--- src/rtl/universal_shift_register_pkg.sv ---
// Shared types and constants for the universal shift register.
//   shift_mode_t  : encoding of the 2-bit mode input
//   DEFAULT_WIDTH : default register width
package universal_shift_register_pkg;

  localparam int unsigned DEFAULT_WIDTH = 8;

  typedef enum logic [1:0] {
    SHIFT_LEFT  = 2'b00,
    SHIFT_RIGHT = 2'b01,
    ROTATE_LEFT = 2'b10,
    HOLD        = 2'b11
  } shift_mode_t;

endpackage : universal_shift_register_pkg

--- src/rtl/usr_frame_counter.sv ---
// Modulo-WIDTH shift counter with a registered one-cycle wrap pulse.
// Ports:
//   clk, reset : clock and synchronous active-high reset
//   clear      : return count to 0 and suppress wrap (dominates inc)
//   inc        : one shift performed this cycle
//   count      : shifts completed in the current frame, 0..WIDTH-1
//   wrap       : high for one cycle after the WIDTH-th increment
module usr_frame_counter #(
  parameter int unsigned WIDTH = 8,
  parameter int unsigned CW    = $clog2(WIDTH)
) (
  input  logic          clk,
  input  logic          reset,
  input  logic          clear,
  input  logic          inc,
  output logic [CW-1:0] count,
  output logic          wrap
);

  localparam logic [CW-1:0] LAST = CW'(WIDTH - 1);

  logic [CW-1:0] count_q, count_d;
  logic          wrap_q, wrap_d;

  // Next count and wrap pulse.
  always_comb begin
    count_d = count_q;
    wrap_d  = 1'b0;
    if (clear) begin
      count_d = '0;
    end else if (inc) begin
      if (count_q == LAST) begin
        count_d = '0;
        wrap_d  = 1'b1;
      end else begin
        count_d = count_q + CW'(1);
      end
    end
  end

  always_ff @(posedge clk) begin
    if (reset) begin
      count_q <= '0;
      wrap_q  <= 1'b0;
    end else begin
      count_q <= count_d;
      wrap_q  <= wrap_d;
    end
  end

  assign count = count_q;
  assign wrap  = wrap_q;

endmodule : usr_frame_counter

--- src/rtl/universal_shift_register.sv ---
// Parametrised shift register: left/right shift, optional rotate-left,
// parallel load, serial output and per-frame shift counter.
// Configuration macro: USR_ROTATE_EN -- when defined, mode 10 rotates left;
// otherwise mode 10 is treated as hold.
// Ports:
//   clk, reset   : clock and synchronous active-high reset (highest priority)
//   shift_enable : qualifies a shift this cycle
//   mode         : 00 left, 01 right, 10 rotate left, 11 hold
//   data_in      : serial input bit
//   load         : parallel load strobe (beats shift)
//   load_data    : parallel load value
//   data_out     : register contents
//   serial_out   : bit that leaves on the next shift (mux of registered state)
//   shift_count  : shifts completed in the current frame
//   frame_done   : one-cycle pulse after each WIDTH-th shift
module universal_shift_register
  import universal_shift_register_pkg::*;
#(
  parameter int unsigned          WIDTH       = DEFAULT_WIDTH,
  parameter logic [WIDTH-1:0]     RESET_VALUE = '0,
  localparam int unsigned         CW          = $clog2(WIDTH)
) (
  input  logic             clk,
  input  logic             reset,
  input  logic             shift_enable,
  input  logic [1:0]       mode,
  input  logic             data_in,
  input  logic             load,
  input  logic [WIDTH-1:0] load_data,
  output logic [WIDTH-1:0] data_out,
  output logic             serial_out,
  output logic [CW-1:0]    shift_count,
  output logic             frame_done
);

  logic [WIDTH-1:0] data_q, data_d;
  logic             shift_c;

  // Shift datapath; shift_c marks cycles that count toward a frame.
  always_comb begin
    data_d  = data_q;
    shift_c = 1'b0;
    if (load) begin
      data_d = load_data;
    end else if (shift_enable) begin
      case (shift_mode_t'(mode))
        SHIFT_LEFT: begin
          data_d  = {data_q[WIDTH-2:0], data_in};
          shift_c = 1'b1;
        end
        SHIFT_RIGHT: begin
          data_d  = {data_in, data_q[WIDTH-1:1]};
          shift_c = 1'b1;
        end
`ifdef USR_ROTATE_EN
        ROTATE_LEFT: begin
          data_d  = {data_q[WIDTH-2:0], data_q[WIDTH-1]};
          shift_c = 1'b1;
        end
`endif
        default: begin
          data_d  = data_q;
          shift_c = 1'b0;
        end
      endcase
    end
  end

  always_ff @(posedge clk) begin
    if (reset) begin
      data_q <= RESET_VALUE;
    end else begin
      data_q <= data_d;
    end
  end

  usr_frame_counter #(
    .WIDTH (WIDTH),
    .CW    (CW)
  ) u_frame_counter (
    .clk   (clk),
    .reset (reset),
    .clear (load),
    .inc   (shift_c),
    .count (shift_count),
    .wrap  (frame_done)
  );

  assign data_out = data_q;

  // Odd modes (right, hold) expose the LSB; even modes (left, rotate) the MSB.
  assign serial_out = mode[0] ? data_q[0] : data_q[WIDTH-1];

endmodule : universal_shift_register
--- config.mk ---
export PLATFORM = ihp-sg13g2
export DESIGN_NAME = universal_shift_register
export DESIGN_NICKNAME = d
export VERILOG_FILES = /design/src/rtl/universal_shift_register_pkg.sv /design/src/rtl/usr_frame_counter.sv /design/src/rtl/universal_shift_register.sv
export SDC_FILE = /design/constraint.sdc
export NUM_CORES = 1
export LEC_CHECK = 0
export BUFFER_PORTS_ARGS = -buffer_cell sg13g2_buf_2
export CORE_AREA = 20 20 83 86
export DETAILED_ROUTE_END_ITERATION = 8
export DIE_AREA = 0 0 103 106
export GPL_ROUTABILITY_DRIVEN = 0
export SLEW_MARGIN = 15
export SYNTH_ARGS = -nofsm -noshare
export SYNTH_HDL_FRONTEND = slang
export SYNTH_SLANG_ARGS = --single-unit
--- constraint.sdc ---
create_clock -name clk -period 1.7 [get_ports clk]
set_input_delay 0.34 -clock clk [delete_from_list [all_inputs] [get_ports clk]]
set_output_delay 0.34 -clock clk [all_outputs]
set_load 0.01 [all_outputs]
# Word-level counts from Yosys, hierarchy flattened

Cells that the tools add are included.

Register bits after elaboration: 12
Output and inout port bits: 13
Word-level logic and storage cells: 23

Add/subtract/negate cells: 1
Equal/unequal tests: 2
Multiplexer cells: 9
Bitwise operators: 1
Reduce and logical (&&, ||, !) cells: 7

Operator list:

| operator                                            | number |
|---|---|
| 2-to-1 mux 8 bit                                    | 2 |
| one-hot mux 8 bit (2 select lines)                  | 1 |
| 2-to-1 mux 1 bit                                    | 5 |
| OR reduction 2 bit                                  | 2 |
| adder 3 x 1 -> 3 bit, second input constant         | 1 |
| equality test 3 bit, second input constant          | 1 |
| 2-to-1 mux 3 bit                                    | 1 |
| nonzero test 3 bit                                  | 1 |
| OR reduction 3 bit                                  | 1 |
| equality test 2 x 1 -> 1 bit, second input constant | 1 |
| logical NOT 2 bit                                   | 1 |
| AND reduction 2 bit                                 | 1 |
| nonzero test 2 bit                                  | 1 |
| inverter 1 bit                                      | 1 |

# Logic depth before layout (Yosys ltp)

Gate-level depths: netlist of run 1.

Depth after elaboration: 7
Gate-level depth with buffers: 4
Gate-level depth less buffers: 3

# Modules after synthesis

Synthesis of run 1 repeated with hierarchy kept, for this count alone.

Cell total of the unflattened synthesis: 71
Area total of the unflattened synthesis: 1309.7 µm²

Modules (own cells, without submodules):

| module                   | instances | cells an instance | area each (µm²) | seq. area each (µm²) |
|---|---|---|---|---|
| universal_shift_register | 1         | 56                | 995.8           | 391.9 |
| usr_frame_counter        | 1         | 15                | 313.9           | 196.0 |

# Least setup slack after synthesis of run 1

OpenSTA, ideal clock, no wires.

Path type: input-to-output
Start: input mode[0]
End: output serial_out
Arrival time: 0.621 ns
Data required time: 1.360 ns
Path slack: 0.739 ns
Stages on the path: 2
Buffers on the path: 1
Cells stage by stage: buf_4 -> mux2_1

Longest elaborated chain between the ends: 1

Ends and longest elaborated chain:

| what             | RTL line                       | RTL |
|---|---|---|
| start, declared  | universal_shift_register.sv:26 | `input logic [1:0] mode,` |
| 2-to-1 mux 1 bit | universal_shift_register.sv:92 | `assign serial_out = mode[0] ? data_q[0] : data_q[WIDTH-1];` |
| end, declared    | universal_shift_register.sv:31 | `output logic serial_out,` |

No other way between the ends.

# Final worst setup path of run 1

Same ends and word-level chain as after synthesis.

==> impl_metrics.csv, run 1 <==
group,metric,value,unit
cts,clkTransAtPathRegs,0.06,ns
place,io_buffers,27,
sta,rsz0062_at_grt,"no",
sta,timing.fmax,1020,MHz
synthesis,ys.flop_type,"dfrbpq_1",
sta,post-route-min-period,0.979,ns
detailed_routing,metal4_length,32,um
detailed_routing,drtPass1Iterations,4,
grt,grt_max_degree,9,
synthesis,yosysSeqAreaShare,44.8,%
die,die_w,103,um
worst_setup_path,crit_type,"input pin to primary output",
detailed_routing,routed_wl,2740,um
job,drv_cap,0,
worst_setup_path,startpoint_type,"input pin",
place,dp_hpwl,2250,um
power,total_power,566,uW
power,vdd_drop_max,3.02,mV
worst_setup_path,reg2reg_depth,3,
detailed_routing,via_count,616,
worst_hold_path,hold_path_depth,2,
detailed_routing,wl_metal3,1070,um
detailed_routing,drt-initial-drc-count,16,
sta,finalSetupViolCount,0,
sta,drv_fanout,0,
cts,cts_sinks,12,
synthesis,syn_inst,73,
cts,cts-resized-gates,0,
finish,antenna_cells,0,
synthesis,ys_ff_latch,12,
synthesis,yosys.area.top_type,"dfrbpq_1",
run_status,status,"finished, final reports clean",
power,powerDensity,347,mW/mm2
synthesis,synthesis.area_per_instance,18.0,um2
cts,cts_buffers,3,
sta,hold_viol_final,0,
worst_setup_path,critPathMaxFanout,2,
synthesis,synthDistinctLibCells,18,
die,start_util,34.8,%
cts,clk_latency,0.17,ns
finish,nNetsFinal,131,
finish,finalCoreUtilization,43.2,%
worst_setup_path,cp.arrival,0.64,ns
grt,antenna_found_initial,0,
cts,clock_path_buffers,2,
finish,drive_gt1_share,27.2,%
sta,clock_skew,0.00918,ns
grt,grt_pass1_wl,4440,um
synthesis,yosysTopAreaCellShare,44.8,%
detailed_routing,top_layer,"Metal4",
synthesis,synth_area,0.00131,mm2
synthesis,synth_common_cells,"12 x dfrbpq_1, 10 x mux2_1, 9 x nand3b_1, 9 x nor2b_1",
die,core_area,0.00377,mm2
cts,tritoncts,"built",
sta,whs,0.330,ns
worst_setup_path,worstPathRequired,1.36,ns
die,well_tap_count,0,
sta,worst_pin_slew,0.269,ns
worst_setup_path,cp-end-kind,"primary output",
detailed_routing,routedWlPerCell,24.0,um
detailed_routing,antenna_left,0,
die,io_pins,28,
synthesis,ys_top_cells_by_area,"dfrbpq_1 45%, mux2_1 14%, nand3b_1 8.7%, a22oi_1 6.6%, nor2b_1 6.2%",
cts,cts_setup_buffers,0,
grt,gr-total-overflow,0,
detailed_routing,drc_errors,0,
sta,fin_crit_sh,57.6,%
sta,worst_slew_margin_rel,89.3,%
cts,htreeDepth,1,
die,dieArea,0.0109,mm2
cts,cts-hold-fix-buffers,0,
cts,cts-root-buf,"buf_2",
finish,synthToLayoutAreaGrowth,24.2,%
sta,fin_setup_tns,0,ns
grt,grt_pass1_vias,653,
power,p_leak,137,nW
grt,track_usage,3.70,%
die,die-height,106,um
detailed_routing,wirelength_metal2,1640,um
synthesis,synth.most_common_cell,"dfrbpq_1",
detailed_routing,via_per_inst,5.40,
die,num_rows,16,
worst_hold_path,min_path_type,"input pin to flop",
sta,maxSlewViolCount,0,
synthesis,ys_warn_count,1,
cell type report:
| type | count | area, um2 |
|---|---|---|
| fill | 250 | 2140 |
| multi-input combinational | 53 | 633 |
| sequential | 12 | 588 |
| timing repair buffer | 33 | 288 |
| tie | 12 | 87.1 |
| clock buffer | 3 | 27.2 |
| inverter | 1 | 5.44 |
metrics by stage:
stage / std cells / area [um2] / worst slack, ns
global route: 114 / 1630 / 0.705
finish: 114 / 1630 / 0.721
global placement: 111 / 1600 / 0.653
CTS: 114 / 1630 / 0.717
detailed placement: 111 / 1600 / 0.631
floorplan: 84 / 1390 / 0.739
power breakdown:
part,switching [mW],internal [mW],total [mW]
clock,0.0559,0.0354,0.0914
combinational,0.0340,0.0412,0.0753
sequential,0.00728,0.392,0.399
worst paths after layout:
kind                                  from                        to  slack [ns]
hold / removal                       reset  u_frame_counter.count[0]        0.33
setup / recovery                   mode[0]                serial_out        0.72
setup reg to reg  u_frame_counter.count[0]  u_frame_counter.count[1]        1.03
hold reg to reg   u_frame_counter.count[1]      u_frame_counter.wrap        0.36
worst max-delay path, cell delays in order:
cell and delay, ns:
buf_2 0.06, mux2_1 0.15, buf_2 0.09
kinds of logic (layout without fill, tap and decap cells):
| logic type | after synthesis | count (layout) | synth area share, % |
|---|---|---|---|
| compound gates | 16 | 16 | 12.2 |
| simple gates | 25 | 25 | 20.1 |
| flops | 12 | 12 | 44.8 |
| buf+inv | 7 | 37 | 6.36 |
| other cells | 1 | 12 | 0.553 |
| xor+xnor | 2 | 2 | 2.21 |
| mux | 10 | 10 | 13.8 |
per-layer routing:
layer | track usage [%] | up-vias
Metal1 | - | 342
Metal2 | 10.9 | 270
Metal3 | 4.84 | 4
Metal4 | 0 | 0
Metal5 | 0 | -
cell usage in the layout, fill, tap and decap left out, drive strengths merged:
cell type,instances
buf,36
dfrbpq,12
tiehi,12
mux2,10
nor2b,10
nand3b,9
a22oi,8
a21oi,8
nor3,4
nand2b,1
nand3,1
inv,1
xor2,1
xnor2,1
registers in the layout, indices dropped and copies added (netlist names):
register / count
data_out: 8
u_frame_counter.wrap: 1
u_frame_counter.count: 3
(Power assumes the default switching activity.)
==> inputs of run 2 (changes only) <==
Settings changed: ABC_AREA from default to 1, CORE_AREA 20 20 83 86 to default, CORE_MARGIN from default to 20, CORE_UTILIZATION from default to 35, DIE_AREA 0 0 103 106 to default.
Clock period 1.7 ns to 0.8 ns, I/O delays scaled along.
==> impl_metrics.csv, run 2 <==
group,metric,value,unit
run_status,status,"finished, final reports clean",
sta,finalSetupViolCount,0,
sta,post-route-min-period,0.768,ns
detailed_routing,wl_metal3,1350,um
power,vdd_drop_max,2.98,mV
worst_setup_path,startpoint_type,"flop",
detailed_routing,routed_wl,3170,um
place,dp_hpwl,2590,um
detailed_routing,drt-initial-drc-count,44,
die,die_w,104,um
power,clkPwrFrac,16.7,%
job,drv_cap,0,
power,swShare,19.9,%
grt,gr-total-overflow,0,
synthesis,synth_area,0.00145,mm2
worst_setup_path,cp.arrival,0.61,ns
sta,worst_slew_margin_rel,93.2,%
synthesis,synth_xor_area_share,1.00,%
detailed_routing,drc_errors,0,
cts,htreeDepth,1,
grt,antenna_found_initial,0,
worst_setup_path,crit_path_max_incr_delay,0.21,ns
sta,drv_fanout,0,
worst_setup_path,critPathMaxFanout,2,
die,io_pins,28,
synthesis,synth_common_cells,"37 x nand2_1, 12 x dfrbpq_1, 12 x inv_1, 12 x nor2b_1, 11 x nor2_1",
worst_setup_path,reg2reg_depth,7,
synthesis,synthMuxAreaShare,0,%
grt,track_usage,4.30,%
worst_setup_path,crit_buf_inv,2,
finish,antenna_cells,0,
power,p_int,1.01,mW
sta,worst_pin_slew,0.170,ns
synthesis,synth_compound_area_share,5.63,%
die,core_area,0.00386,mm2
grt,grt_pass1_wl,5050,um
detailed_routing,antenna_left,0,
synthesis,synth_comb_area_leader,"simple AND/OR/NAND/NOR gates",
die,num_rows,16,
worst_hold_path,hold_path_depth,2,
detailed_routing,metal4_length,56,um
place,place_inst,163,
finish,fill_cells,253,
worst_setup_path,crit_type,"flop to primary output",
cts,tritoncts,"built",
detailed_routing,routedWlPerCell,18.9,um
detailed_routing,drtPass1Iterations,3,
worst_setup_path,crit_chain,"inv_2 > o21ai_1 > buf_2",
place,io_buffers,27,
die,well_tap_count,0,
finish,drive_gt1_share,26.8,%
power,p_seq_share,67.4,%
synthesis,ys_top_cells_by_area,"dfrbpq_1 41%, nand2_1 19%, nor2b_1 7.5%, nand3_1 5.6%, nor2_1 5.5%",
cts,cts-root-buf,"buf_2",
synthesis,ys.flop_type,"dfrbpq_1",
detailed_routing,top_layer,"Metal4",
grt,grt_pass1_vias,828,
power,p_comb_share,15.9,%
cts,clkTransAtPathRegs,0.08,ns
cts,clock_path_buffers,2,
synthesis,ys_ff_latch,12,
sta,rsz0062_at_grt,"yes",
synthesis,synthesis.area_per_instance,12.3,um2
power,powerDensity,665,mW/mm2
grt,grt_max_degree,9,
synthesis,yosys.area.top_type,"dfrbpq_1",
finish,largest_register_ffs,8,
sta,clock_skew,0.00955,ns
synthesis,synth-simple-area-share,45.3,%
finish,final_cell_area,0.00189,mm2
synthesis,synthDistinctLibCells,18,
synthesis,yosysSeqAreaShare,40.6,%
sta,timing.fmax,1300,MHz
worst_setup_path,crit_cells,3,
finish,nNetsFinal,185,
synthesis,syn_inst,118,
worst_hold_path,min_path_type,"input pin to flop",
power,p_leak,127,nW
worst_setup_path,cp-end-kind,"primary output",
sta,hold_viol_final,0,
place,placed_area,0.00185,mm2
synthesis,synth.most_common_cell,"nand2_1",
cts,cts_buffers,3,
synthesis,ys_warn_count,1,
sta,fin_crit_sh,96.0,%
power,switching_power,251,uW
finish,synthToLayoutAreaGrowth,30.5,%
synthesis,yosysTopAreaCellShare,40.6,%
sta,maxSlewViolCount,0,
finish,final_common_cell,"nand2_1",
die,die-height,104,um
finish,stdcell_count,168,
cts,clk_latency,0.18,ns
cts,cts_sinks,12,
detailed_routing,via_per_inst,4.80,
die,start_util,37.5,%
die,dieArea,0.0109,mm2
finish,layout_common_cells,"37 x nand2_1, 32 x buf_2, 12 x nor2b_1, 12 x tiehi",
worst_setup_path,worstPathRequired,0.64,ns
detailed_routing,via_count,806,
worst_setup_path,crit_slowest_cell,"dfrbpq_2",
worst_setup_path,cp_top_family,"flip-flops",
detailed_routing,wirelength_metal2,1760,um
-- run 2: worst paths after layout --
path                             from                   end  slack (ns)
min                             reset  u_frame_counter.wrap        0.12
min reg2reg  u_frame_counter.count[2]  u_frame_counter.wrap        0.32
max reg2reg               data_out[7]           data_out[6]        0.12
max                       data_out[7]            serial_out        0.03
-- run 2: power groups by stage --
stage	combinational, mW	sequential [mW]	clock (mW)
floorplan	0.106	0.867	0
global placement	0.196	0.864	0
CTS	0.200	0.847	0.218
global route	0.225	0.848	0.248
finish	0.200	0.849	0.210
detailed placement	0.197	0.864	0
-- run 2: logic make-up after synthesis --
logic type	Yosys count
AOI/OAI and AO/OA	9
xor gates and xnor gates	1
buffers and inverters	16
DFF	12
other	1
and+or+nand+nor	79
-- run 2: what timing repair did --
action,CTS,global route
hold buffers,0,0
endpoints found under the setup margin,1,1
setup buffers,1,1
pin swaps,0,1
resized for setup,1,2
-- run 2: cell type report --
cell class	count	area, um2	share of cell area (%)
sequential	12	591	31.3
multi-input combinational	89	753	39.8
clock buffer	3	27.2	1.44
timing repair buffer	37	337	17.8
inverter	15	96.2	5.08
tie	12	87.1	4.60
-- run 2: metrics by stage --
step | power, mW | setup WS [ns] | hold slack (ns) | util (%) | TNS [ns]
2_1_floorplan | 0.973 | 0.134 | 0.216 | - | 0
3_3_place_gp | 1.06 | -0.0381 | 0.296 | 47.8 | -0.151
3_5_place_dp | 1.06 | -0.0468 | 0.297 | 47.8 | -0.317
4_1_cts | 1.26 | 0.00836 | 0.107 | 48.7 | 0
5_1_grt | 1.32 | -0.0305 | 0.0994 | 49.0 | -0.0305
6_report | 1.26 | 0.0323 | 0.117 | 49.0 | 0
-- run 2: routing by layer --
layer | up-vias | global-route usage (%)
Metal1 | 462 | -
Metal2 | 333 | 11.6
Metal3 | 11 | 6.30
Metal4 | 0 | 0
Metal5 | - | 0
